==> config.mk <==
export PLATFORM = ihp-sg13g2
export DESIGN_NAME = dprintf_arbiter_mux_flat
export DESIGN_NICKNAME = d
export VERILOG_FILES = /design/src/rtl/dprintf_pkg.sv /design/src/rtl/dprintf_arbiter_mux_if.sv /design/src/rtl/dprintf_rr_arbiter.sv /design/src/rtl/dprintf_arbiter_mux.sv /design/src/flat_wrapper.sv
export SDC_FILE = /design/constraint.sdc
export NUM_CORES = 1
export LEC_CHECK = 0
export BUFFER_PORTS_ARGS = -buffer_cell sg13g2_buf_2
export CAP_MARGIN = 15
export CORE_MARGIN = 22
export CORE_UTILIZATION = 49
export CTS_BUF_LIST = sg13g2_buf_16
export DETAILED_ROUTE_END_ITERATION = 8
export PLACE_DENSITY = 0.86
export RECOVER_POWER = 25
export SETUP_SLACK_MARGIN = 0.4
export SLEW_MARGIN = 20
export SYNTH_ARGS = -nofsm -noshare
export SYNTH_HDL_FRONTEND = slang
export SYNTH_SLANG_ARGS = --single-unit
==> constraint.sdc <==
create_clock -name clk -period 1.24 [get_ports clk]
set_input_delay 0.124 -clock clk [delete_from_list [all_inputs] [get_ports clk]]
set_output_delay 0.124 -clock clk [all_outputs]
set_load 0.02 [all_outputs]
==> src/rtl/dprintf_pkg.sv <==
// Shared dprintf definitions: default widths, the request record and a one-hot index helper.
package dprintf_pkg;

  localparam int unsigned DPRINTF_NUM_PORTS  = 4;
  localparam int unsigned DPRINTF_ADDR_WIDTH = 16;
  localparam int unsigned DPRINTF_DATA_WIDTH = 64;

  typedef struct packed {
    logic                          valid;
    logic [DPRINTF_ADDR_WIDTH-1:0] address;
    logic [DPRINTF_DATA_WIDTH-1:0] data_0;
    logic [DPRINTF_DATA_WIDTH-1:0] data_1;
  } dprintf_req_t;

  // Index of the set bit in a one-hot vector of up to 8 requesters.
  function automatic logic [2:0] onehot_to_index(input logic [7:0] onehot);
    logic [2:0] idx;
    idx = '0;
    for (int unsigned i = 0; i < 8; i++) begin
      if (onehot[3'(i)]) idx = 3'(i);
    end
    return idx;
  endfunction

endpackage

==> src/rtl/dprintf_arbiter_mux_if.sv <==
// Request/ack bundle between the dprintf requesters, the merger and the downstream consumer.
interface dprintf_arbiter_mux_if
  import dprintf_pkg::*;
#(
  parameter int unsigned NUM_PORTS  = DPRINTF_NUM_PORTS,
  parameter int unsigned ADDR_WIDTH = DPRINTF_ADDR_WIDTH,
  parameter int unsigned DATA_WIDTH = DPRINTF_DATA_WIDTH
);

  logic [NUM_PORTS-1:0]            req_in__valid;
  logic [NUM_PORTS*ADDR_WIDTH-1:0] req_in__address;
  logic [NUM_PORTS*DATA_WIDTH-1:0] req_in__data_0;
  logic [NUM_PORTS*DATA_WIDTH-1:0] req_in__data_1;
  logic [NUM_PORTS-1:0]            ack_in;
  logic                            req__valid;
  logic [ADDR_WIDTH-1:0]           req__address;
  logic [DATA_WIDTH-1:0]           req__data_0;
  logic [DATA_WIDTH-1:0]           req__data_1;
  logic                            ack;

  modport master (
    output req_in__valid, req_in__address, req_in__data_0, req_in__data_1, ack,
    input  ack_in, req__valid, req__address, req__data_0, req__data_1
  );

  modport slave (
    input  req_in__valid, req_in__address, req_in__data_0, req_in__data_1, ack,
    output ack_in, req__valid, req__address, req__data_0, req__data_1
  );

endinterface

==> src/rtl/dprintf_rr_arbiter.sv <==
// Combinational grant selection: round-robin after ptr, or lowest index when
// DPRINTF_ARBITER_MUX_FIXED_PRIORITY_EN is defined.
module dprintf_rr_arbiter #(
  parameter int unsigned NUM_PORTS = 4,
  parameter int unsigned PTR_W     = $clog2(NUM_PORTS)
) (
  input  logic [NUM_PORTS-1:0] eligible,
  input  logic [PTR_W-1:0]     ptr,
  output logic [NUM_PORTS-1:0] grant
);

`ifdef DPRINTF_ARBITER_MUX_FIXED_PRIORITY_EN
  logic unused_ptr;
  assign unused_ptr = ^ptr;

  // Isolate the lowest set bit.
  assign grant = eligible & (~eligible + NUM_PORTS'(1));
`else
  // Scan starting at the port after the last grant, wrapping at NUM_PORTS.
  always_comb begin
    logic             found;
    logic [PTR_W-1:0] idx;
    grant = '0;
    found = 1'b0;
    idx   = '0;
    for (int unsigned k = 1; k <= NUM_PORTS; k++) begin
      idx = PTR_W'((32'(ptr) + k) % NUM_PORTS);
      if (!found && eligible[idx]) begin
        grant = NUM_PORTS'(1) << idx;
        found = 1'b1;
      end
    end
  end
`endif

endmodule

==> src/rtl/dprintf_arbiter_mux.sv <==
// Merges NUM_PORTS dprintf requesters into one stream through a 2-entry FIFO.
// Define DPRINTF_ARBITER_MUX_FIXED_PRIORITY_EN for lowest-index-wins arbitration.
module dprintf_arbiter_mux
  import dprintf_pkg::*;
#(
  parameter int unsigned NUM_PORTS  = DPRINTF_NUM_PORTS,
  parameter int unsigned ADDR_WIDTH = DPRINTF_ADDR_WIDTH,
  parameter int unsigned DATA_WIDTH = DPRINTF_DATA_WIDTH
) (
  input logic                  clk,
  input logic                  reset_n,
  input logic                  clk__enable,
  dprintf_arbiter_mux_if.slave bus
);

  localparam int unsigned PTR_W = $clog2(NUM_PORTS);

  typedef struct packed {
    logic [ADDR_WIDTH-1:0] address;
    logic [DATA_WIDTH-1:0] data_0;
    logic [DATA_WIDTH-1:0] data_1;
  } entry_t;

  logic [1:0]           count, count_n;
  entry_t               head, head_n, tail, tail_n;
  entry_t               grant_entry;
  logic [PTR_W-1:0]     ptr, sel;
  logic [NUM_PORTS-1:0] eligible, candidate, grant;
  logic                 pop, take, push;

  logic [ADDR_WIDTH-1:0] port_addr [NUM_PORTS];
  logic [DATA_WIDTH-1:0] port_d0   [NUM_PORTS];
  logic [DATA_WIDTH-1:0] port_d1   [NUM_PORTS];

  for (genvar g = 0; g < NUM_PORTS; g++) begin : g_port
    assign port_addr[g] = bus.req_in__address[g*ADDR_WIDTH +: ADDR_WIDTH];
    assign port_d0[g]   = bus.req_in__data_0[g*DATA_WIDTH +: DATA_WIDTH];
    assign port_d1[g]   = bus.req_in__data_1[g*DATA_WIDTH +: DATA_WIDTH];
  end

  // A port just acked is still holding valid for this cycle; mask it.
  assign eligible = bus.req_in__valid & ~bus.ack_in;
  assign pop      = bus.ack & bus.req__valid;
  assign take     = (count != 2'd2) || pop;

  dprintf_rr_arbiter #(
    .NUM_PORTS (NUM_PORTS),
    .PTR_W     (PTR_W)
  ) u_arb (
    .eligible (eligible),
    .ptr      (ptr),
    .grant    (candidate)
  );

  assign grant       = take ? candidate : '0;
  assign push        = |grant;
  assign sel         = PTR_W'(onehot_to_index(8'(candidate)));
  assign grant_entry = '{address: port_addr[sel], data_0: port_d0[sel], data_1: port_d1[sel]};

  // FIFO next state: pop shifts tail into head, push fills the first free slot.
  always_comb begin
    count_n = count;
    head_n  = head;
    tail_n  = tail;
    if (pop) begin
      head_n  = tail;
      count_n = count - 2'd1;
    end
    if (push) begin
      if (count_n == 2'd0) head_n = grant_entry;
      else                 tail_n = grant_entry;
      count_n = count_n + 2'd1;
    end
  end

  always_ff @(posedge clk or negedge reset_n) begin
    if (!reset_n) begin
      count          <= '0;
      head           <= '0;
      tail           <= '0;
      ptr            <= PTR_W'(NUM_PORTS - 1);
      bus.ack_in     <= '0;
      bus.req__valid <= 1'b0;
    end else if (clk__enable) begin
      count          <= count_n;
      head           <= head_n;
      tail           <= tail_n;
      bus.ack_in     <= grant;
      bus.req__valid <= (count_n != 2'd0);
      if (push) ptr <= sel;
    end
  end

  assign bus.req__address = head.address;
  assign bus.req__data_0  = head.data_0;
  assign bus.req__data_1  = head.data_1;

endmodule

==> src/flat_wrapper.sv <==
// flat-port wrapper written by rule: the top's interface ports become plain ports
module dprintf_arbiter_mux_flat import dprintf_pkg::*;
#(
  parameter int unsigned NUM_PORTS  = DPRINTF_NUM_PORTS,
  parameter int unsigned ADDR_WIDTH = DPRINTF_ADDR_WIDTH,
  parameter int unsigned DATA_WIDTH = DPRINTF_DATA_WIDTH
)
  (clk, reset_n, clk__enable, bus_req_in__valid, bus_req_in__address, bus_req_in__data_0, bus_req_in__data_1, bus_ack, bus_ack_in, bus_req__valid, bus_req__address, bus_req__data_0, bus_req__data_1);
  dprintf_arbiter_mux_if #(.NUM_PORTS(NUM_PORTS), .ADDR_WIDTH(ADDR_WIDTH), .DATA_WIDTH(DATA_WIDTH)) bus_i ();
  input logic clk;
  input logic reset_n;
  input logic clk__enable;
  input wire logic [$bits(bus_i.req_in__valid)-1:0] bus_req_in__valid;
  input wire logic [$bits(bus_i.req_in__address)-1:0] bus_req_in__address;
  input wire logic [$bits(bus_i.req_in__data_0)-1:0] bus_req_in__data_0;
  input wire logic [$bits(bus_i.req_in__data_1)-1:0] bus_req_in__data_1;
  input wire logic [$bits(bus_i.ack)-1:0] bus_ack;
  output wire logic [$bits(bus_i.ack_in)-1:0] bus_ack_in;
  output wire logic [$bits(bus_i.req__valid)-1:0] bus_req__valid;
  output wire logic [$bits(bus_i.req__address)-1:0] bus_req__address;
  output wire logic [$bits(bus_i.req__data_0)-1:0] bus_req__data_0;
  output wire logic [$bits(bus_i.req__data_1)-1:0] bus_req__data_1;
  assign bus_i.req_in__valid = bus_req_in__valid;
  assign bus_i.req_in__address = bus_req_in__address;
  assign bus_i.req_in__data_0 = bus_req_in__data_0;
  assign bus_i.req_in__data_1 = bus_req_in__data_1;
  assign bus_i.ack = bus_ack;
  assign bus_ack_in = bus_i.ack_in;
  assign bus_req__valid = bus_i.req__valid;
  assign bus_req__address = bus_i.req__address;
  assign bus_req__data_0 = bus_i.req__data_0;
  assign bus_req__data_1 = bus_i.req__data_1;
  dprintf_arbiter_mux #(.NUM_PORTS(NUM_PORTS), .ADDR_WIDTH(ADDR_WIDTH), .DATA_WIDTH(DATA_WIDTH)) u_core (.clk(clk), .reset_n(reset_n), .clk__enable(clk__enable), .bus(bus_i));
endmodule
# ---- After elaboration in Yosys (flattened, before gate mapping)
# Cells that the tools add are included.
dict set report totals {
  regBits 297
  in_bits 584
}
dict set report classes {
  add_sub_neg 6
  order_cmp 5
  eq_ne 1
  n_shift 4
  muxes 33
  bitwise_logic 5
  n_reduce_logical 12
}
# cell count
set op_table {}
lappend op_table {{$mux 144} 3}
lappend op_table {{$bmux 64 s2} 2}
lappend op_table {{$mux 64} 4}
lappend op_table {{$bmux 16 s2} 1}
lappend op_table {{$mux 16} 2}
lappend op_table {{$mux 4} 5}
lappend op_table {{$shl 1x2->4 const A} 4}
lappend op_table {{$lt 2x3->1 const B} 4}
lappend op_table {{$bmux 1 s2} 4}
lappend op_table {{$mux 1} 8}
lappend op_table {{$mux 2} 4}
lappend op_table {{$add 2x1->2 const B} 3}
lappend op_table {{$add 2x2->2 const B} 2}
lappend op_table {{$and 4x4->4} 1}
lappend op_table {{$not 4->4} 1}
lappend op_table {{$reduce_or 4->1} 1}
lappend op_table {{$ge 3x3->1 const B} 1}
lappend op_table {{$logic_and 1x1->1} 3}
lappend op_table {{$logic_not 1->1} 3}
lappend op_table {{$not 2->3} 1}
lappend op_table {{$reduce_and 3->1} 1}
lappend op_table {{$logic_not 2->1} 1}
lappend op_table {{$ne 2x2->1 const B} 1}
lappend op_table {{$reduce_and 2->1} 1}
lappend op_table {{other kinds (5)} 5}

# ---- Depth between registers and ports, before layout
# Gate-level depths: netlist of the first run.
dict set report depth {
  depth_word 23
  depth_mapped 12
  mapped_depth_nobuf 6
}

# ---- Cells and area by module
# From an unflattened synthesis of the first run, not the netlist that was laid out.
dict set report unflattened {
  hier_cells 2141
  area_unflattened_um2 34057.9
}
# module instances cells_per_inst area_each_um2 seq_area_each_um2
set by_module_without_submodules {}
lappend by_module_without_submodules {dprintf_arbiter_mux 1 2119 33854.7 14549.7}
lappend by_module_without_submodules {dprintf_rr_arbiter 1 22 203.2 0.0}

# ---- Least setup slack after synthesis of the first run
# No wires, ideal clock.
dict set report synth_path {
  kind {register to register}
  startpoint {register, netlist name u_core.bus.ack_in[3]}
  endpoint {register u_core.head (netlist bit u_core.bus.req__data_1[10])}
  setup_time_ps 127
  t_arrival_ps 1274
  required_ps 1113
  slack_ps -161
  stages_incl_launch_ff 13
  period_less_slack_ps 1401
  path_cell_list {dfrbpq_1 > nand2b_1 > buf_8 > nand4_1 > buf_4 > and2_1 > buf_2 > o21ai_1 > buf_8 > buf_16 > buf_16 > nand2_2 > o21ai_1}
}
dict set report synth_via {
  elab_chain_cells 23
  elab_cells_between_ends 34
  cone_classes {24 x mux; 3 x bitwise; 7 x reduce/logical}
}
# item line_no
set synth_rtl {}
lappend synth_rtl {{$not 4->4 *} dprintf_arbiter_mux.sv:42} ;# assign eligible = bus.req_in__valid & ~bus.ack_in;
lappend synth_rtl {{$and 4x4->4 *} dprintf_arbiter_mux.sv:42}
lappend synth_rtl {{$bmux 1 s2} dprintf_rr_arbiter.sv:28} ;# if (!found && eligible[idx]) begin
lappend synth_rtl {{$mux 1 (implied by the code)} dprintf_rr_arbiter.sv:28}
lappend synth_rtl {{$mux 1} dprintf_rr_arbiter.sv:28}
lappend synth_rtl {{$logic_not 1->1} dprintf_rr_arbiter.sv:28}
lappend synth_rtl {{$logic_and 1x1->1} dprintf_rr_arbiter.sv:28}
lappend synth_rtl {{$mux 1} dprintf_rr_arbiter.sv:28}
lappend synth_rtl {{(+5 left out)} --}
lappend synth_rtl {{$mux 4 *} dprintf_rr_arbiter.sv:28}
lappend synth_rtl {{$mux 1} dprintf_pkg.sv:20} ;# if (onehot[3'(i)]) idx = 3'(i);
lappend synth_rtl {{$mux 2 (2 in a row)} dprintf_pkg.sv:20}
lappend synth_rtl {{$not 2->3 (implied by the code)} dprintf_arbiter_mux.sv:58} ;# assign grant_entry = '{address: port_addr[sel], data_0: port_d0[sel], data_1: port_d1[sel]};
lappend synth_rtl {{$bmux 64 s2} dprintf_arbiter_mux.sv:58}
lappend synth_rtl {{$mux 64 (implied by the code) (2 in a row)} dprintf_arbiter_mux.sv:58}
lappend synth_rtl {{$mux 144} dprintf_arbiter_mux.sv:70} ;# if (count_n == 2'd0) head_n = grant_entry;
lappend synth_rtl {{$mux 144 *} dprintf_arbiter_mux.sv:69} ;# if (push) begin
lappend synth_rtl {{to (signal assigned)} dprintf_arbiter_mux.sv:86} ;# head <= head_n;
lappend synth_rtl {{to (decl)} dprintf_arbiter_mux.sv:25} ;# entry_t head, head_n, tail, tail_n;
# Every way passes the cells marked *; elsewhere a longest branch is shown, timed or not. The select of a mux whose other input is x is not followed.
# A chain may end at the register's enable or synchronous reset.

# ---- Worst setup path in the final report of the first run
dict set report layout_path {
  startpoint {register, netlist name u_core.bus.ack_in[2]}
  endpoint {register u_core.tail[54] in the netlist's numbering}
}
dict set report layout_via {
  elab_chain_cells 21
  elab_cells_between_ends 33
  cone_classes {22 x mux; 3 x bitwise; 8 x reduce/logical}
}
# item line_no
set layout_rtl {}
lappend layout_rtl {{$not 4->4 *} dprintf_arbiter_mux.sv:42}
lappend layout_rtl {{$and 4x4->4 *} dprintf_arbiter_mux.sv:42}
lappend layout_rtl {{$bmux 1 s2} dprintf_rr_arbiter.sv:28}
lappend layout_rtl {{$mux 1 (implied by the code)} dprintf_rr_arbiter.sv:28}
lappend layout_rtl {{$mux 1} dprintf_rr_arbiter.sv:28}
lappend layout_rtl {{$logic_not 1->1} dprintf_rr_arbiter.sv:28}
lappend layout_rtl {{$logic_and 1x1->1} dprintf_rr_arbiter.sv:28}
lappend layout_rtl {{$mux 1} dprintf_rr_arbiter.sv:28}
lappend layout_rtl {{(+3 left out)} --}
lappend layout_rtl {{$logic_not 1->1} dprintf_rr_arbiter.sv:28}
lappend layout_rtl {{$logic_and 1x1->1} dprintf_rr_arbiter.sv:28}
lappend layout_rtl {{$mux 4 *} dprintf_rr_arbiter.sv:28}
lappend layout_rtl {{$mux 1} dprintf_pkg.sv:20}
lappend layout_rtl {{$mux 2 (2 in a row)} dprintf_pkg.sv:20}
lappend layout_rtl {{$not 2->3 (implied by the code)} dprintf_arbiter_mux.sv:58}
lappend layout_rtl {{$bmux 64 s2} dprintf_arbiter_mux.sv:58}
lappend layout_rtl {{$mux 64 (implied by the code) (2 in a row)} dprintf_arbiter_mux.sv:58}
lappend layout_rtl {{to (signal assigned)} dprintf_arbiter_mux.sv:87} ;# tail <= tail_n;
lappend layout_rtl {{to (decl)} dprintf_arbiter_mux.sv:25}
# Marks and branches as above.

==> results.yml, run 1 <==
outcome:
  violations: "negative setup slack"
  status: "finished with violations"
route:
  vias_per_cell: 7.53
  detailedRoute.firstPassIterationCount: 6
  via_count: 32146
  drtAntennaViolNets: 0
  first_iter_violations: 4477
  wl_per_cell_um: 40.4
  totalWireLength_mm: 172
  detail_route.drc_violations: 0
logic_synthesis:
  synth.top_cells.by_area: "sg13g2_dfrbpq_1 36%, sg13g2_a221oi_1 10%, sg13g2_o21ai_1 9.9%, sg13g2_a21oi_1 9.8%, sg13g2_nand3b_1 4.6%"
  synth_top_area_cell: "sg13g2_dfrbpq_1"
  syn_nets: 3466
  synth_ff_type: "sg13g2_dfrbpq_1"
  yosys.area.top_type_share_pct: 35.7
  synth_cell_type_count: 31
  synthesis.yosys.warnings: 1
  portion_of_the_post_synthesis_area_used_by_sequential_elements_pct: 35.7
  synth.cell_area_mm2: 0.0408
  yosys_register_bits: 297
  synth.avg_cell_area_um2: 14.2
  postSynthCellCount: 2882
cts:
  tritoncts.num_buffers: 47
  htree_num_levels: 3
  tritoncts: "done"
  clk_pin_slew_ns: 0.03
  root_buffer: "sg13g2_buf_16"
  clock_sinks: 297
  worst_skew_pair_latency_ns: 0.28
  cts.path.max_buffers: 3
worst_setup_path:
  cp_data_required_time_ns: 1.38
  cp-end-kind: "flop"
  timing.critical_path.fanout_max: 8
  crit_arrival_ns: 1.93
  worstReg2RegEnd: "u_core.tail[54]$_DFFE_PN0P_"
  cp_cell_sequence: "nand2b_1, buf_8, buf_1, buf_8, buf_4, buf_4, buf_2, buf_1, a21oi_1, nand3b_1, a22oi_1, a221oi_1, a21oi_1"
  crit_path_top_delay_cell: "sg13g2_dfrbpq_2"
  r2r_cells: 13
  path_delay_family: "buffers and inverters"
  worst-r2r-setup-slack_ns: -0.54
  worst_r2r_startpoint: "u_core.bus.ack_in[2]$_DFFE_PN0P_"
  cp_num_buf_inv: 7
  critical_path_source_type: "flop"
  worst_setup_path_endpoint: "u_core.tail[54]$_DFFE_PN0P_"
  setup_crit_path_kind: "reg2reg"
  slowest_cell_delay_on_critical_path_ns: 0.19
  worst_setup_path_startpoint: "u_core.bus.ack_in[2]$_DFFE_PN0P_"
  cp_num_cells: 13
floorplan:
  floorplan.rows: 76
  die_height_um: 333
  die_x_um: 333
  floorplan.die_area_mm2: 0.111
  top_level_port_count: 733
  tap_cells: 0
  placeableCoreArea_mm2: 0.0829
  floorplan.initialDensity_pct: 49.2
layout:
  layout-area-overhead-vs-synth_pct: 47.1
  final_core_util_pct: 72.4
  post_route_cells_drive_above_1_share_pct: 34.8
  final-instance-count-excl-fill: 4271
  antenna_cells_inserted: 0
  nets: 4853
pwr:
  power.static_leakage_nw: 2180
  ir_drop_mv: 25.9
  cell_area_power_density_mw_per_mm2: 1190
timing:
  max_fanout_violation_count: 0
  final-setup-viol-count: 302
  pins_over_their_slew_limit: 0
  fin_worst_hold_slack_ns: 0.101
  min_period_over_period_pct: 144
  max_freq_mhz: 561
  post-route-worst-setup-slack_ns: -0.543
  finalCriticalPeriod_ns: 1.78
  tightest_slew_ns: 0.341
  worst_rel_slew_slack_pct: 86.4
  skew_ns: 0.00851
  grt_setup_unrepaired: "yes"
  timing_hold_violations_final: 0
  tns_ns: -111.20
global_routing:
  gr-total-overflow: 0
  antenna_violations_before_repair: 0
  grt_pass1_wl_mm: 216
  groute.usage.overall_pct: 17.0
  grt_pass1_vias: 27798
  maximum_number_of_pins_on_one_net_before_global_route_repair: 9
placement:
  place.gp.congestion: 0.681
  post-place-cells: 4086
  place_hpwl_mm: 122
  detailedPlace.worstSlack_ns: -0.603
  io_buffers: 732
job:
  cap_violations: 0
min_path:
  hold_path_class: "in2reg"
-- per-layer routing --
layer | wire length, um | GRT usage [%]
Metal4 | 26900 | 2.13
Metal2 | 70400 | 39.4
Metal3 | 72200 | 27.7
Metal5 | 2850 | 0.249
-- power by group --
part	total [mW]	internal, mW	switching (mW)
logic	40.5	19.9	20.6
clock network	9.14	5.87	3.27
registers	22.0	19.6	2.35
-- worst min-delay path by stage --
stage,start,to,cells after the start
3_3_place_gp,u_core.bus.req__data_1[28]$_DFFE_PN0P_,u_core.bus.req__data_1[28]$_DFFE_PN0P_,2
2_1_floorplan,reset_n,u_core.bus.req__address[0]$_DFFE_PN0P_,0
4_1_cts,bus_req_in__data_1[137],u_core.tail[9]$_DFFE_PN0P_,3
5_1_grt,bus_req_in__data_0[169],u_core.tail[105]$_DFFE_PN0P_,3
6_report,bus_req_in__data_1[137],u_core.tail[9]$_DFFE_PN0P_,3
3_5_place_dp,u_core.bus.req__data_1[25]$_DFFE_PN0P_,u_core.bus.req__data_1[25]$_DFFE_PN0P_,2
-- cells in the mapped netlist (63+ instances only) --
cell type          n
sg13g2_nor2_1    148
sg13g2_a22oi_1   150
sg13g2_buf_8      63
sg13g2_buf_2     138
sg13g2_nand2_1    93
sg13g2_nand3b_1  148
sg13g2_o21ai_1   443
sg13g2_a221oi_1  291
sg13g2_a21oi_1   442
sg13g2_nor2b_1   146
sg13g2_buf_4      94
sg13g2_dfrbpq_1  297
sg13g2_inv_1     291
-- repair_timing --
action / 4_1_cts / 5_1_grt
setup buffers: 38 / 96
endpoints found under the setup margin: 302 / 303
gates cloned: 0 / 0
hold buffers: 0 / 0
pin swaps: 119 / 272
resized for setup: 161 / 258
-- final cells by class --
cell class | count | area (um^2)
multi-input combinational | 1955 | 20200
inverter | 292 | 1590
clock inverter | 1 | 5.44
clock buffer | 50 | 2270
sequential | 297 | 14600
fill | 3104 | 22800
timing repair buffer | 1676 | 21400
-- flip-flops by register name (all words and copies together), names as in the netlist --
signal                   cells
u_core.bus.req__address     16
u_core.bus.ack_in            4
u_core.bus.req__data_0      64
u_core.bus.req__data_1      64
u_core.bus.req__valid        1
u_core.tail                144
u_core.ptr                   2
u_core.count                 2
-- worst reg2reg max path, stage delays in order, from the launching register on --
cell	delay [ns]
sg13g2_dfrbpq_2	0.19
sg13g2_nand2b_1	0.11
sg13g2_buf_8	0.10
sg13g2_buf_1	0.10
sg13g2_buf_8	0.10
sg13g2_buf_4	0.09
sg13g2_buf_4	0.08
sg13g2_buf_2	0.12
sg13g2_buf_1	0.09
sg13g2_a21oi_1	0.11
sg13g2_nand3b_1	0.18
sg13g2_a22oi_1	0.18
sg13g2_a221oi_1	0.09
sg13g2_a21oi_1	0.11
-- per-stage QoR --
step | instance area, um^2 | total power [mW]
2_1_floorplan | 41500 | 40.2
3_3_place_gp | 53000 | 52.0
3_5_place_dp | 53100 | 53.1
4_1_cts | 56700 | 64.1
5_1_grt | 60000 | 73.8
6_report | 60000 | 71.6
-- cells by family (layout without fill, tap and decap cells) --
| group | after synthesis | after routing | synth area share, % |
|---|---|---|---|
| buf+inv | 630 | 2019 | 15.7 |
| xor+xnor | 3 | 3 | 0.107 |
| simple gates | 621 | 621 | 14.4 |
| compound gates | 1331 | 1331 | 34.2 |
| flops | 297 | 297 | 35.7 |
-- cell usage in the layout, fill, tap and decap left out, types with 2 or more instances in the layout --
cell type / synthesis / layout
sg13g2_dfrbpq_2: 0 / 6
sg13g2_inv_1: 291 / 292
sg13g2_nand2_1: 93 / 91
sg13g2_a21oi_1: 442 / 439
sg13g2_nand3b_1: 148 / 148
sg13g2_nor2b_2: 3 / 82
sg13g2_a22oi_1: 150 / 150
sg13g2_nor3_1: 3 / 3
sg13g2_a221oi_1: 291 / 291
sg13g2_buf_16: 10 / 146
sg13g2_nand2_2: 62 / 64
sg13g2_xnor2_1: 2 / 2
sg13g2_nor2b_1: 146 / 67
sg13g2_nand3_1: 4 / 4
sg13g2_dfrbpq_1: 297 / 291
sg13g2_buf_2: 138 / 897
sg13g2_o21ai_1: 443 / 443
sg13g2_a21oi_2: 1 / 4
sg13g2_buf_1: 33 / 402
sg13g2_buf_4: 94 / 70
sg13g2_buf_8: 63 / 211
sg13g2_nor2_1: 148 / 146
sg13g2_nand2b_1: 6 / 4
sg13g2_a21o_1: 4 / 3
sg13g2_nor2_2: 0 / 2
sg13g2_nand2b_2: 1 / 3
sg13g2_nand4_1: 2 / 2
Power figures use the tool's default switching activity.
==> run 2, diff against run 1 <==
--- a/config.mk
+++ b/config.mk
@@ -7,13 +7,13 @@
 export LEC_CHECK = 0
 export BUFFER_PORTS_ARGS = -buffer_cell sg13g2_buf_2
 export CAP_MARGIN = 15
-export CORE_MARGIN = 22
+export CORE_MARGIN = 20
 export CORE_UTILIZATION = 49
 export CTS_BUF_LIST = sg13g2_buf_16
 export DETAILED_ROUTE_END_ITERATION = 8
 export PLACE_DENSITY = 0.86
 export RECOVER_POWER = 25
-export SETUP_SLACK_MARGIN = 0.4
+export SETUP_SLACK_MARGIN = 0.15
 export SLEW_MARGIN = 20
 export SYNTH_ARGS = -nofsm -noshare
 export SYNTH_HDL_FRONTEND = slang
==> run 2 against run 1 <==
Against the previous run:
- sequential share of layout area shrank 0.13 points
- count of clock-buffer cells in the layout is the same
- the flow still finishes with violations (negative setup slack)
- global-route usage grew 1.5 points
- largest cell class unchanged
- via count grew 0.63%
- critical path depth shrank 2
- first-iteration DRC count grew 1.5%
- hold slack gained 0.0040 ns
- combinational power grew 2%
- die area shrank 2.4%
- core utilization grew 1.5 points
- sequential power is essentially flat
- clock skew grew 0.0025 ns
==> results.yml, run 2 (same netlist as run 1, synthesis figures left out) <==
outcome:
  status: "finished with violations"
  violations: "negative setup slack"
global_routing:
  gr-total-overflow: 0
  maximum_number_of_pins_on_one_net_before_global_route_repair: 9
  groute.usage.overall_pct: 18.5
  grt_pass1_vias: 28717
  antenna_violations_before_repair: 0
  grt_pass1_wl_mm: 228
floorplan:
  floorplan.rows: 75
  floorplan.die_area_mm2: 0.108
  die_height_um: 329
  tap_cells: 0
  floorplan.initialDensity_pct: 50.0
  die_x_um: 329
  placeableCoreArea_mm2: 0.0816
  top_level_port_count: 733
worst_setup_path:
  cp_num_cells: 11
  cp-end-kind: "flop"
  path_delay_family: "compound AO/OA/AOI/OAI gates"
  timing.critical_path.fanout_max: 8
  crit_top_cell: "sg13g2_buf_1"
  crit_path_top_delay_cell: "sg13g2_a22oi_1"
  cp_data_required_time_ns: 1.36
  cp_num_buf_inv: 5
  critical_path_source_type: "flop"
  crit_arrival_ns: 1.86
  cp_cell_sequence: "nand2b_1, buf_1, buf_1, buf_8, buf_4, buf_2, a21oi_1, nand3b_1, a22oi_1, nor2b_1, o21ai_1"
  setup_crit_path_kind: "reg2reg"
  slowest_cell_delay_on_critical_path_ns: 0.21
  r2r_cells: 11
route:
  wl_metal4_mm: 29.1
  detailedRoute.firstPassIterationCount: 6
  via_count: 32350
  metal3WireLength_mm: 71.6
  metal2Wirelength_mm: 69.6
  drtAntennaViolNets: 0
  wl_per_cell_um: 40.8
  vias_per_cell: 7.58
  first_iter_violations: 4542
  detail_route.drc_violations: 0
  totalWireLength_mm: 174
pwr:
  fin_total_pwr_mw: 72.5
  power.static_leakage_nw: 2090
  ir_drop_mv: 45.6
  cell_area_power_density_mw_per_mm2: 1200
placement:
  place.gp.congestion: 0.673
  detailed_place.area_mm2: 0.0529
  io_buffers: 732
  detailedPlace.worstSlack_ns: -0.497
  place_hpwl_mm: 120
  post-place-cells: 4079
cts:
  clock_sinks: 297
  tritoncts.num_buffers: 47
  root_buffer: "sg13g2_buf_16"
  tritoncts: "done"
  cts.hold.buffers_added: 0
  htree_num_levels: 3
  cts.path.max_buffers: 3
  clk_pin_slew_ns: 0.03
  worst_skew_pair_latency_ns: 0.28
layout:
  final_common_cell: "sg13g2_buf_2"
  registers.top_by_ff_count: "u_core.tail"
  layout_common_cells: "901 x sg13g2_buf_2, 443 x sg13g2_o21ai_1, 433 x sg13g2_a21oi_1"
  nets: 4850
  number_of_flip_flops_under_the_largest_register_name: 144
  stdcell_area_mm2: 0.0604
  layout-area-overhead-vs-synth_pct: 47.9
  final-instance-count-excl-fill: 4268
  post_route_cells_drive_above_1_share_pct: 36.0
  antenna_cells_inserted: 0
timing:
  max_fanout_violation_count: 0
  min_period_over_period_pct: 141
  pins_over_their_slew_limit: 0
  tightest_slew_ns: 0.320
  post-route-worst-setup-slack_ns: -0.505
  worst_rel_slew_slack_pct: 87.3
  tns_ns: -94.44
  skew_ns: 0.0110
  finalCriticalPeriod_ns: 1.75
  max_freq_mhz: 573
  timing_hold_violations_final: 0
  grt_setup_unrepaired: "yes"
  final-setup-viol-count: 294
min_path:
  hold_path_class: "in2reg"
  worstHoldPathCells: 3
job:
  cap_violations: 0
-- run 2: cell count changes in the layout (fill, tap and decap cells not counted), sizes merged --
cell / previous run / this run
buf: 1726 / 1723
-- run 2: worst paths after layout --
check | start | end | slack (ns)
worst max-delay path | u_core.bus.ack_in[2]$_DFFE_PN0P_ | u_core.bus.req__data_1[43]$_DFFE_PN0P_ | -0.51
worst min-delay path | bus_req_in__data_0[138] | u_core.tail[74]$_DFFE_PN0P_ | 0.11
worst max register to register | u_core.bus.ack_in[2]$_DFFE_PN0P_ | u_core.bus.req__data_1[43]$_DFFE_PN0P_ | -0.51
worst min register to register | u_core.bus.req__address[9]$_DFFE_PN0P_ | u_core.bus.req__address[9]$_DFFE_PN0P_ | 0.28
max in group asynchronous | reset_n | u_core.tail[31]$_DFFE_PN0P_ | 0.12
min in group asynchronous | reset_n | u_core.tail[123]$_DFFE_PN0P_ | 0.46
-- run 2: power breakdown --
group / internal (mW) / switching [mW]
registers: 19.6 / 2.32
clock network: 5.87 / 3.18
logic: 20.4 / 21.1
total: 45.9 / 26.6
-- run 2: timing repair --
| item | CTS | global route |
|---|---|---|
| pin swaps | 353 | 131 |
| gates resized for setup | 327 | 155 |
| setup buffers | 97 | 41 |
| endpoints found under the setup margin | 297 | 297 |
-- run 2: final cells by class --
| class | count | area [um^2] |
|---|---|---|
| clock buffer | 50 | 2270 |
| multi-input combinational | 1955 | 20300 |
| fill | 2993 | 21300 |
| timing repair buffer | 1673 | 21700 |
| clock inverter | 1 | 5.44 |
| inverter | 292 | 1590 |
| sequential | 297 | 14600 |
-- run 2: through the flow --
| step | hold WS (ns) | utilization (%) |
|---|---|---|
| finish | 0.105 | 73.9 |
| detailed placement | 0.274 | 64.8 |
| global route | 0.0559 | 73.9 |
| floorplan | 0.221 | - |
| CTS | 0.0425 | 72.2 |
| global placement | 0.269 | 64.8 |
-- run 2: tightest hold or removal path: cells and delay by family --
kind	cells	cell delay [ns]
buf+inv	1	0.06
compound gates	2	0.13
-- run 2: metal layers --
layer   part of all wire [%]  up-vias  global-route usage, %
Metal5                   2.1        -                  0.377
Metal4                    17      353                   3.66
Metal3                    41     3834                   28.8
Metal2                    40    14716                   43.1
Metal1                     -    13447                      -
==> run 3, diff against run 2 <==
--- a/config.mk
+++ b/config.mk
@@ -14,6 +14,7 @@
 export PLACE_DENSITY = 0.86
 export RECOVER_POWER = 25
 export SETUP_SLACK_MARGIN = 0.15
+export SKIP_CTS_REPAIR_TIMING = 1
 export SLEW_MARGIN = 20
 export SYNTH_ARGS = -nofsm -noshare
 export SYNTH_HDL_FRONTEND = slang
==> run 3 against run 2 <==
Against the previous run:
- the flow still finishes with violations (negative setup slack)
- die area is the same
- via count fell by 6.8%
- clock power down 1%
- total power down 6.0%
- clock skew is 0.0020 ns lower
- hold slack got worse by 0.0013 ns
- count of clock-buffer cells in the layout is the same
==> results.yml, run 3 (same netlist as run 1, synthesis figures left out) <==
cts:
  tritoncts.num_buffers: 47
  clk_pin_slew_ns: 0.03
  worst_skew_pair_latency_ns: 0.28
  root_buffer: "sg13g2_buf_16"
  clock_sinks: 297
  cts.path.max_buffers: 3
  tritoncts: "done"
  htree_num_levels: 3
floorplan:
  placeableCoreArea_mm2: 0.0816
  floorplan.initialDensity_pct: 50.0
  die_height_um: 329
  tap_cells: 0
  floorplan.rows: 75
  die_x_um: 329
  top_level_port_count: 733
  floorplan.die_area_mm2: 0.108
timing:
  tightest_slew_ns: 0.284
  fin_worst_hold_slack_ns: 0.104
  min_period_over_period_pct: 137
  worst_rel_slew_slack_pct: 88.7
  final-setup-viol-count: 294
  skew_ns: 0.00897
  tns_ns: -86.26
  pins_over_their_slew_limit: 0
  max_fanout_violation_count: 0
  timing_hold_violations_final: 0
  max_freq_mhz: 587
  finalCriticalPeriod_ns: 1.70
  grt_setup_unrepaired: "yes"
  post-route-worst-setup-slack_ns: -0.462
worst_setup_path:
  worst-r2r-setup-slack_ns: -0.46
  cp_data_required_time_ns: 1.36
  critical_path_source_type: "flop"
  setup_crit_path_kind: "reg2reg"
  crit_arrival_ns: 1.82
  cp-end-kind: "flop"
  timing.critical_path.fanout_max: 8
global_routing:
  maximum_number_of_pins_on_one_net_before_global_route_repair: 9
  groute.usage.overall_pct: 16.5
  gr-total-overflow: 0
  grt_pass1_wl_mm: 204
  antenna_violations_before_repair: 0
  grt_pass1_vias: 26952
layout:
  final_common_cell: "sg13g2_buf_2"
  layout-area-overhead-vs-synth_pct: 43.5
  layout_common_cells: "899 x sg13g2_buf_2, 443 x sg13g2_o21ai_1, 437 x sg13g2_a21oi_1"
  nets: 4772
  registers.top_by_ff_count: "u_core.tail"
  final_core_util_pct: 71.7
  stdcell_area_mm2: 0.0586
  fill_cell_count: 3234
  number_of_flip_flops_under_the_largest_register_name: 144
  antenna_cells_inserted: 0
  final-instance-count-excl-fill: 4190
  post_route_cells_drive_above_1_share_pct: 35.2
route:
  drtAntennaViolNets: 0
  first_iter_violations: 3813
  totalWireLength_mm: 156
  metal3WireLength_mm: 68.6
  metal2Wirelength_mm: 65.6
  detailedRoute.firstPassIterationCount: 5
  vias_per_cell: 7.19
  wl_metal4_mm: 19.5
  via_count: 30146
  detail_route.drc_violations: 0
  route.top_layer_used: "Metal5"
  wl_per_cell_um: 37.2
placement:
  post-place-cells: 4079
  detailed_place.area_mm2: 0.0529
  place_hpwl_mm: 120
  detailedPlace.worstSlack_ns: -0.497
  place.gp.congestion: 0.673
  io_buffers: 732
outcome:
  status: "finished with violations"
  violations: "negative setup slack"
pwr:
  cell_area_power_density_mw_per_mm2: 1160
  ir_drop_mv: 14.7
  power.static_leakage_nw: 2130
  fin_total_pwr_mw: 68.1
min_path:
  hold_path_class: "in2reg"
job:
  cap_violations: 0
==> run 3: changes by cell type in the layout (fill, tap and decap cells not counted), sizes merged <==
cell / before / now
buf: 1723 / 1645
==> run 3: critical path, cell delays in order (launching register included) <==
cell	delay [ns]
sg13g2_dfrbpq_2	0.19
sg13g2_buf_1	0.09
sg13g2_nor2b_2	0.12
sg13g2_a221oi_1	0.14
sg13g2_buf_1	0.12
sg13g2_buf_8	0.11
sg13g2_buf_8	0.09
sg13g2_buf_4	0.09
sg13g2_nand3b_1	0.12
sg13g2_a22oi_1	0.17
sg13g2_buf_1	0.13
sg13g2_nor2b_1	0.04
sg13g2_o21ai_1	0.14
==> run 3: area by class of cell <==
class	count	area (um^2)	share of cell area, %
Sequential cell	297	14600	24.9
Timing Repair Buffer	1595	20000	34.1
Inverter	292	1590	2.72
Clock inverter	1	5.44	0.00929
Multi-Input combinational cell	1955	20200	34.4
Clock buffer	50	2270	3.87
==> run 3: metal layers <==
layer	GRT usage [%]	vias up
Metal1	-	13263
Metal2	37.8	13930
Metal3	27.4	2764
Metal4	1.71	189
Metal5	0.365	-
==> run 3: path summary, 6_finish.rpt <==
path                                                           to  depth (start not counted)                                    from
max                        u_core.bus.req__data_1[31]$_DFFE_PN0P_                         12        u_core.bus.ack_in[3]$_DFFE_PN0P_
min                                   u_core.tail[74]$_DFFE_PN0P_                          3                 bus_req_in__data_0[138]
max reg2reg                u_core.bus.req__data_1[31]$_DFFE_PN0P_                         12        u_core.bus.ack_in[3]$_DFFE_PN0P_
max in group asynchronous             u_core.tail[32]$_DFFE_PN0P_                          4                                 reset_n
min reg2reg                u_core.bus.req__address[6]$_DFFE_PN0P_                          2  u_core.bus.req__address[6]$_DFFE_PN0P_
min in group asynchronous            u_core.tail[123]$_DFFE_PN0P_                          2                                 reset_n
==> run 3: power by group <==
| group | switching (mW) | internal [mW] |
|---|---|---|
| Clock | 3.09 | 5.87 |
| Sequential | 2.15 | 19.6 |
| Combinational | 19.1 | 18.3 |
